File: config.mk
export PLATFORM = asap7
export DESIGN_NAME = sfr_load_ctrl_flat
export DESIGN_NICKNAME = d
export VERILOG_FILES = /design/src/rtl/sfr_load_ctrl_if.sv /design/src/rtl/sfr_load_ctrl.sv /design/src/flat_wrapper.sv
export SDC_FILE = /design/constraint.sdc
export NUM_CORES = 1
export LEC_CHECK = 0
export BUFFER_PORTS_ARGS = -buffer_cell BUFx2_ASAP7_75t_R
export CAP_MARGIN = 0
export CORE_MARGIN = 1
export CORE_UTILIZATION = 34
export CORNER = BC
export DETAILED_ROUTE_END_ITERATION = 6
export PLACE_DENSITY = 0.58
export SLEW_MARGIN = 10
export SYNTH_ARGS = -nofsm -noshare
export SYNTH_HDL_FRONTEND = slang
export SYNTH_SLANG_ARGS = --single-unit
File: constraint.sdc
# times in ps, capacitances in fF
create_clock -name clk -period 425 [get_ports clk]
set_input_delay 85 -clock clk [delete_from_list [all_inputs] [get_ports clk]]
set_output_delay 85 -clock clk [all_outputs]
set_load 2 [all_outputs]
File: src/rtl/sfr_load_ctrl_if.sv
// Handshake and SFR-control bundle between a requester and the SFR load controller.
// The master drives the load request; the controller drives the SFR strobes and status.
interface sfr_load_ctrl_if #(
    parameter int SIZE = 32,
    parameter int CW   = 6
);
    logic            start;
    logic            abort;
    logic [SIZE-1:0] din;
    logic [CW-1:0]   nbits;
    logic            sfr_clr;
    logic            sfr_left;
    logic            sfr_incr;
    logic            busy;
    logic            done;

    modport master (
        output start, abort, din, nbits,
        input  sfr_clr, sfr_left, sfr_incr, busy, done
    );

    modport slave (
        input  start, abort, din, nbits,
        output sfr_clr, sfr_left, sfr_incr, busy, done
    );
endinterface

File: src/rtl/sfr_load_ctrl.sv
// Moore FSM that loads a pattern into a shift/increment SFR, MSB first:
// clear, then for each bit shift left and, where the bit is 1, increment.
module sfr_load_ctrl #(
    parameter int SIZE = 32,
    parameter int CW   = 6
) (
    input  logic            clk,
    input  logic            clr,
    sfr_load_ctrl_if.slave  bus
);
    localparam int IW = (SIZE > 1) ? $clog2(SIZE) : 1;
    localparam logic [CW-1:0] NB_MAX  = CW'(SIZE);
    localparam logic [CW-1:0] NB_ONE  = CW'(1);
    localparam logic [CW-1:0] NB_ZERO = CW'(0);
    localparam logic [IW-1:0] IX_ONE  = IW'(1);
    localparam logic [IW-1:0] IX_ZERO = IW'(0);

    typedef enum logic [2:0] {
        ST_IDLE  = 3'd0,
        ST_CLEAR = 3'd1,
        ST_SHIFT = 3'd2,
        ST_INCR  = 3'd3,
        ST_DONE  = 3'd4
    } state_t;

    state_t          state_q, state_d;
    logic [SIZE-1:0] din_q, din_d;
    logic [CW-1:0]   nbits_q, nbits_d;
    logic [IW-1:0]   idx_q, idx_d;

    logic sfr_clr_s, sfr_left_s, sfr_incr_s, busy_s, done_s;
    logic in_load_s;

    // State and latched-request registers
    always_ff @(posedge clk or posedge clr) begin
        if (clr) begin
            state_q <= ST_IDLE;
            din_q   <= {SIZE{1'b0}};
            nbits_q <= NB_ZERO;
            idx_q   <= IX_ZERO;
        end else begin
            state_q <= state_d;
            din_q   <= din_d;
            nbits_q <= nbits_d;
            idx_q   <= idx_d;
        end
    end

    assign in_load_s = (state_q == ST_CLEAR) || (state_q == ST_SHIFT) || (state_q == ST_INCR);

    // Next-state and datapath-register logic
    always_comb begin
        state_d = state_q;
        din_d   = din_q;
        nbits_d = nbits_q;
        idx_d   = idx_q;
        case (state_q)
            ST_IDLE: begin
                if (bus.start) begin
                    state_d = ST_CLEAR;
                    din_d   = bus.din;
                    // Oversized requests saturate to the full SFR width
                    nbits_d = (bus.nbits > NB_MAX) ? NB_MAX : bus.nbits;
                end else begin
                    state_d = ST_IDLE;
                end
            end
            ST_CLEAR: begin
                if (nbits_q == NB_ZERO) begin
                    state_d = ST_DONE;
                end else begin
                    state_d = ST_SHIFT;
                    idx_d   = IW'(nbits_q - NB_ONE);
                end
            end
            ST_SHIFT: begin
                if (din_q[idx_q]) begin
                    state_d = ST_INCR;
                end else if (idx_q == IX_ZERO) begin
                    state_d = ST_DONE;
                end else begin
                    state_d = ST_SHIFT;
                    idx_d   = idx_q - IX_ONE;
                end
            end
            ST_INCR: begin
                if (idx_q == IX_ZERO) begin
                    state_d = ST_DONE;
                end else begin
                    state_d = ST_SHIFT;
                    idx_d   = idx_q - IX_ONE;
                end
            end
            ST_DONE: begin
                state_d = ST_IDLE;
            end
            default: begin
                state_d = ST_IDLE;
            end
        endcase
        // Cancel wins over every other transition, but only mid-load
        if (bus.abort && in_load_s) begin
            state_d = ST_IDLE;
        end else begin
            state_d = state_d;
        end
    end

    // Output decode from the registered state only
    always_comb begin
        sfr_clr_s  = 1'b0;
        sfr_left_s = 1'b0;
        sfr_incr_s = 1'b0;
        busy_s     = 1'b0;
        done_s     = 1'b0;
        case (state_q)
            ST_IDLE: begin
                busy_s = 1'b0;
            end
            ST_CLEAR: begin
                sfr_clr_s = 1'b1;
                busy_s    = 1'b1;
            end
            ST_SHIFT: begin
                sfr_left_s = 1'b1;
                busy_s     = 1'b1;
            end
            ST_INCR: begin
                sfr_incr_s = 1'b1;
                busy_s     = 1'b1;
            end
            ST_DONE: begin
                done_s = 1'b1;
            end
            default: begin
                busy_s = 1'b0;
            end
        endcase
    end

    assign bus.sfr_clr  = sfr_clr_s;
    assign bus.sfr_left = sfr_left_s;
    assign bus.sfr_incr = sfr_incr_s;
    assign bus.busy     = busy_s;
    assign bus.done     = done_s;
endmodule
File: src/flat_wrapper.sv
// flat-port wrapper written by rule: the top's interface ports become plain ports
module sfr_load_ctrl_flat 
#(
    parameter int SIZE = 32,
    parameter int CW   = 6
)
  (clk, clr, bus_start, bus_abort, bus_din, bus_nbits, bus_sfr_clr, bus_sfr_left, bus_sfr_incr, bus_busy, bus_done);
  sfr_load_ctrl_if #(.SIZE(SIZE), .CW(CW)) bus_i ();
  input  logic clk;
  input  logic clr;
  input wire logic [$bits(bus_i.start)-1:0] bus_start;
  input wire logic [$bits(bus_i.abort)-1:0] bus_abort;
  input wire logic [$bits(bus_i.din)-1:0] bus_din;
  input wire logic [$bits(bus_i.nbits)-1:0] bus_nbits;
  output wire logic [$bits(bus_i.sfr_clr)-1:0] bus_sfr_clr;
  output wire logic [$bits(bus_i.sfr_left)-1:0] bus_sfr_left;
  output wire logic [$bits(bus_i.sfr_incr)-1:0] bus_sfr_incr;
  output wire logic [$bits(bus_i.busy)-1:0] bus_busy;
  output wire logic [$bits(bus_i.done)-1:0] bus_done;
  assign bus_i.start = bus_start;
  assign bus_i.abort = bus_abort;
  assign bus_i.din = bus_din;
  assign bus_i.nbits = bus_nbits;
  assign bus_sfr_clr = bus_i.sfr_clr;
  assign bus_sfr_left = bus_i.sfr_left;
  assign bus_sfr_incr = bus_i.sfr_incr;
  assign bus_busy = bus_i.busy;
  assign bus_done = bus_i.done;
  sfr_load_ctrl #(.SIZE(SIZE), .CW(CW)) u_core (.clk(clk), .clr(clr), .bus(bus_i));
endmodule
==> results.py, run 1 <==
metrics = {
    "drt": {
        "num_vias": 2777,
        "routed_wl_um": 766,
        "drc": 0,
        "route.m4.wl_um": 55,
        "drtIter0Drc": 62,
        "ant_nets": 0,
        "drtPass1Iterations": 3,
        "routed.top_layer": "M5",
        "viasPerCell": 6.24,
        "wl_m3_um": 339,
        "post_drt_wl_per_cell_um": 1.72,
        "m2_length_um": 339,
    },
    "hold_path": {
        "holdPathStages": 2,
        "hold_class": "reg2reg",
        "whs_endpoint": "u_core.din_q[12]",
        "worstHoldStart": "u_core.din_q[12]",
    },
    "setup_path": {
        "reg2reg_slack_ps": 159,
        "required_ps": 340,
        "worst_ep_arrival_time_ps": 184,
        "critical_path_class": "reg2out",
        "start_kind": "register",
        "end_kind": "primary output",
        "rr_endpoint": "u_core.idx_q[2]",
        "worst_r2r_path_depth": 7,
        "worstReg2RegStart": "u_core.idx_q[0]",
        "cp_max_fo": 13,
    },
    "power": {
        "combPwrFrac_pct": 55.5,
        "p_sw_share_pct": 38.7,
        "power.share.clock_pct": 9.9,
        "leakagePower_nw": 22.5,
        "internal_power_mw": 0.644,
        "power_frac_seq_pct": 34.6,
        "cellPowerDensity_mw_per_mm2": 22800,
        "ir_drop_mv": 4.84,
        "p_total_mw": 1.05,
        "switching_power_mw": 0.407,
    },
    "place": {
        "dp_hpwl_um": 578,
        "place_ws_ps": 160,
        "gp_congestion": 0.555,
        "numPortBuffers": 46,
    },
    "floorplanning": {
        "die_y_um": 12.7,
        "die_w_um": 12.7,
        "start_util_pct": 34.7,
        "dieArea_sq_um": 161,
        "core.rowCount": 39,
        "io_pins": 47,
        "core_sq_um": 112,
    },
    "final_layout": {
        "nets": 408,
        "antenna-diode-count": 0,
        "syn_to_final_growth_pct": 18.6,
        "layout-drive-gt1-share_pct": 37.1,
        "final_util_pct": 41.1,
    },
    "sta": {
        "slew_headroom_pct": 42.0,
        "period_needed_ps": 269,
        "final.setup.worst_slack_ps": 156,
        "skew_ps": 3.40,
        "worstMarginPinSlew_ps": 185,
        "rsz0062_at_grt": "false",
        "min_period_over_period_pct": 63.3,
        "hold_violations": 0,
        "report.final.slew_viol_count": 0,
        "fmax_mhz": 3720,
        "setup_viol": 0,
        "tns_ps": 0,
    },
    "global_route": {
        "grt_pass1_vias": 2617,
        "grt_pass1_wl_um": 1240,
        "grt_util_all_layers_pct": 5.96,
        "grt_max_degree": 39,
        "grt-ovfl-total": 0,
    },
    "yosys": {
        "synth_cells": 281,
        "yosysTopAreaCell": "DFFASRHQNx1",
        "yosys_warnings": 1,
        "ys.flop_type": "DFFASRHQNx1",
        "ys_types": 30,
        "ys_seq_area_share_pct": 44.9,
        "synth_common_cells": "DFFASRHQNx1 (46), OA21x2 (40), NAND2x1 (35), INVx1 (31), AO21x1 (20)",
        "syn_area_sq_um": 38.8,
        "synth.ff_latch_count": 46,
        "netlist.area_leader.share_pct": 44.9,
        "ys_async_sr_fraction_pct": 100,
        "yosysMostFrequentCell": "DFFASRHQNx1",
        "synthTopCellsByArea": "DFFASRHQNx1 (45%), OA21x2 (11%), NAND2x1 (7.9%), AO21x1 (4.5%), AND3x1 (4.1%)",
        "avgSynthCellArea_sq_um": 0.138,
    },
    "cts": {
        "cts_setup_buffers": 0,
        "cts_sinks": 46,
        "clk_pin_slew_ps": 19,
        "cts-hold-fix-buffers": 0,
        "cts_buffer_depth": 2,
        "clock_latency_ps": 44,
        "cts_resized": 0,
        "root_buffer": "BUFx4",
        "htreeDepth": 2,
        "cts_tree": "done",
        "numCtsBuffers": 5,
    },
    "run_status": {
        "outcome": "finished clean",
    },
    "flow_run": {
        "drv_cap": 0,
    },
}
## registers in the layout, summed over array words and instances (netlist names)
signal	cells
u_core.state_q	3
u_core.idx_q	5
u_core.din_q	32
u_core.nbits_q	6
## critical path, cell delays in order (launching register included)
cell and delay, ps:
DFFASRHQNx1 74, NAND2x1 33, INVx1 14, BUFx2 18
## worst max-delay path by stage
stage / cells after the start / from / end / slack [ps]
after floorplan: 8 / u_core.idx_q[0] / u_core.idx_q[2] / 202
after global placement: 6 / bus_start / u_core.din_q[30] / 162
after detailed placement: 6 / bus_start / u_core.din_q[24] / 160
after CTS: 3 / u_core.state_q[2] / bus_busy / 156
after global routing: 3 / u_core.state_q[2] / bus_busy / 148
final: 3 / u_core.state_q[2] / bus_busy / 156
## area by class of cell
class | count | area, sq um
sequential | 46 | 17.4
clock inverter | 2 | 0.175
clock buffer | 6 | 0.744
multi-input combinational | 186 | 18.3
fill | 597 | 66.0
tie | 46 | 2.01
inverter | 32 | 1.41
timing repair buffer | 49 | 3.67
tap | 78 | 2.27
## per-layer routing
metal / vias to the layer above / global-route usage [%]
M1: 1068 / -
M2: 1568 / 14.7
M3: 112 / 10.8
M4: 29 / 1.77
M5: 0 / 2.10
M6: 0 / 0
M7: - / 0
## cell usage in the layout (no fill, tap or decap), drive strengths merged
cell type  instances
AOI22              2
OA22               1
AO22               1
AND2               7
TIEHI             46
AO21              21
OA21              40
AND4               4
OA221              1
AND3              18
OAI22              2
XNOR2              1
AO221              4
NAND2             35
OA211             12
AOI211             1
AOI21              1
DFFASRHQN         46
OR3                7
OR2               15
OAI21              2
BUF               55
NOR3               1
INV               34
NOR2              10
## cells by family (layout without fill, tap and decap cells)
| logic type | count (synthesis) | after routing | synth area share, % |
|---|---|---|---|
| simple gates | 97 | 97 | 22.2 |
| compound gates | 88 | 88 | 24.6 |
| buf+inv | 48 | 89 | 7.81 |
| flops | 46 | 46 | 44.9 |
| other cells | 1 | 46 | 0.113 |
| xor+xnor | 1 | 1 | 0.413 |
## metrics by stage
step / hold WS [ps] / cell area (sq um) / std cells
2_1_floorplan: 45.8 / 40.8 / 326
3_3_place_gp: 47.4 / 45.1 / 437
3_5_place_dp: 48.4 / 45.1 / 437
4_1_cts: 48.9 / 46.0 / 445
5_1_grt: 50.1 / 46.0 / 445
6_report: 48.9 / 46.0 / 445
## power by group through the flow
stage / registers [mW] / logic [mW] / clock network [mW]
floorplan: 0.343 / 0.569 / 0
global placement: 0.370 / 0.579 / 0
detailed placement: 0.370 / 0.584 / 0
CTS: 0.364 / 0.585 / 0.105
global route: 0.370 / 0.611 / 0.110
finish: 0.364 / 0.584 / 0.104
(Power assumes the default switching activity.)
==> inputs of run 2 (changes only) <==
Settings changed: PLACE_DENSITY 0.58 to 0.6.
Clock period 425 ps to 225 ps, I/O delays scaled along.
==> results.py, run 2 (synthesized netlist as in run 1, its figures left out) <==
metrics = {
    "drt": {
        "ant_nets": 0,
        "drtPass1Iterations": 4,
        "num_vias": 2811,
        "routed_wl_um": 788,
        "viasPerCell": 6.06,
        "drc": 0,
        "post_drt_wl_per_cell_um": 1.70,
        "drtIter0Drc": 94,
    },
    "sta": {
        "fmax_mhz": 4530,
        "min_period_over_period_pct": 98.2,
        "tns_ps": 0,
        "skew_ps": 3.65,
        "final.setup.worst_slack_ps": 4.10,
        "slew_headroom_pct": 66.1,
        "period_needed_ps": 221,
        "rsz0062_at_grt": "true",
        "report.final.slew_viol_count": 0,
        "holdWs_ps": 12.7,
        "setup_viol": 0,
        "hold_violations": 0,
        "worstMarginPinSlew_ps": 109,
    },
    "global_route": {
        "grt_util_all_layers_pct": 6.04,
        "grt-ovfl-total": 0,
        "grt_pass1_vias": 2635,
        "grt_max_degree": 47,
        "grt_pass1_wl_um": 1270,
    },
    "floorplanning": {
        "io_pins": 47,
        "die_w_um": 12.7,
        "core_sq_um": 112,
        "die_y_um": 12.7,
        "dieArea_sq_um": 161,
        "start_util_pct": 34.7,
        "core.rowCount": 39,
    },
    "cts": {
        "cts_sinks": 46,
        "numCtsBuffers": 5,
        "cts-hold-fix-buffers": 0,
        "cts_tree": "done",
        "clock_latency_ps": 44,
        "htreeDepth": 2,
        "cts_buffer_depth": 2,
        "clk_pin_slew_ps": 22,
        "root_buffer": "BUFx4",
    },
    "hold_path": {
        "hold_class": "in2reg",
    },
    "final_layout": {
        "multiInputGateArea_sq_um": 18.3,
        "mostFrequentLayoutCells": "BUFx2 (47), DFFASRHQNx1 (46), TIEHIx1 (46)",
        "stdcell_count": 464,
        "regMostFlops": "u_core.din_q",
        "layout-drive-gt1-share_pct": 40.2,
        "largest_reg_flops": 32,
        "nets": 427,
        "antenna-diode-count": 0,
        "fillCellCount": 584,
        "final_common_cell": "BUFx2",
        "final_cell_area_sq_um": 47.7,
        "regArea_sq_um": 17.4,
        "syn_to_final_growth_pct": 22.9,
        "largestRegisters": "u_core.din_q: 32 flops, u_core.nbits_q: 6 flops, u_core.idx_q: 5 flops",
    },
    "setup_path": {
        "required_ps": 255,
        "crit_top_cell": "OA211x2",
        "worst_ep_arrival_time_ps": 250,
        "slowest_stage": "DFFASRHQNx1",
        "max_stage_delay_ps": 52,
        "cp_max_fo": 6,
        "start_kind": "register",
        "cp_cell_sequence": "BUFx6f -> INVx4 -> OA211x2 -> OA211x2 -> OR2x2 -> OA221x2 -> NOR2x1 -> AO22x1",
        "critical_path_class": "reg2reg",
        "end_kind": "register",
    },
    "flow_run": {
        "drv_cap": 0,
    },
    "power": {
        "leakagePower_nw": 24.1,
        "cellPowerDensity_mw_per_mm2": 43200,
        "ir_drop_mv": 10.7,
    },
    "place": {
        "numPortBuffers": 46,
        "placed_area_sq_um": 46.7,
        "dp_hpwl_um": 597,
        "gp_congestion": 0.574,
        "place_ws_ps": 6.80,
        "place_inst": 454,
    },
    "run_status": {
        "outcome": "finished clean",
    },
}
==> run 2: cell type report <==
type / count / share of cell area, %
Multi-Input combinational cell: 186 / 38.4
Sequential cell: 46 / 36.5
Timing Repair Buffer: 68 / 11.3
Tap cell: 78 / 4.77
Tie cell: 46 / 4.22
Inverter: 32 / 3.02
Clock buffer: 6 / 1.44
Clock inverter: 2 / 0.306
==> run 2: metrics by stage <==
step	util (%)	total power, mW
6_report	42.6	2.06
4_1_cts	42.4	2.05
5_1_grt	42.6	2.14
2_1_floorplan	-	1.72
3_3_place_gp	41.7	1.87
3_5_place_dp	41.7	1.87
==> run 2: power breakdown <==
group          switching (mW)  leakage (nW)  internal, mW  total, mW
Combinational           0.567          18.0         0.658       1.22
Clock                   0.103         0.631        0.0782      0.181
Sequential              0.119          5.51         0.537      0.656
==> run 2: routing by layer <==
metal | up-vias | wire length (um) | GRT usage, %
M1 | 1106 | - | -
M2 | 1537 | 342 | 15.3
M3 | 140 | 363 | 11.0
M4 | 28 | 56 | 1.52
M5 | 0 | 25 | 1.90
M6 | 0 | 0 | 0
M7 | - | 0 | 0
==> run 2: worst paths after layout <==
kind	startpoint	end	slack, ps	cells past startpoint
hold / removal	bus_din[19]	u_core.din_q[19]	13	2
max in group asynchronous	clr	u_core.din_q[30]	166	3
setup / recovery	u_core.idx_q[0]	u_core.idx_q[1]	4	8
min in group asynchronous	clr	u_core.nbits_q[4]	28	3
hold reg to reg	u_core.din_q[30]	u_core.din_q[30]	48	2
setup reg to reg	u_core.idx_q[0]	u_core.idx_q[1]	4	8
==> run 2: repair_timing <==
action,4_1_cts,5_1_grt
endpoints found under the setup margin,0,2
setup buffers,0,1
gates resized for setup,0,3
==> run 2: worst max-delay path: cells and delay by family, from the launching register on <==
family / cells / cell delay [ps]
buffers and inverters: 2 / 26
AND/OR/NAND/NOR: 2 / 29
AO/OA/AOI/OAI: 4 / 99
flip-flops: 1 / 52
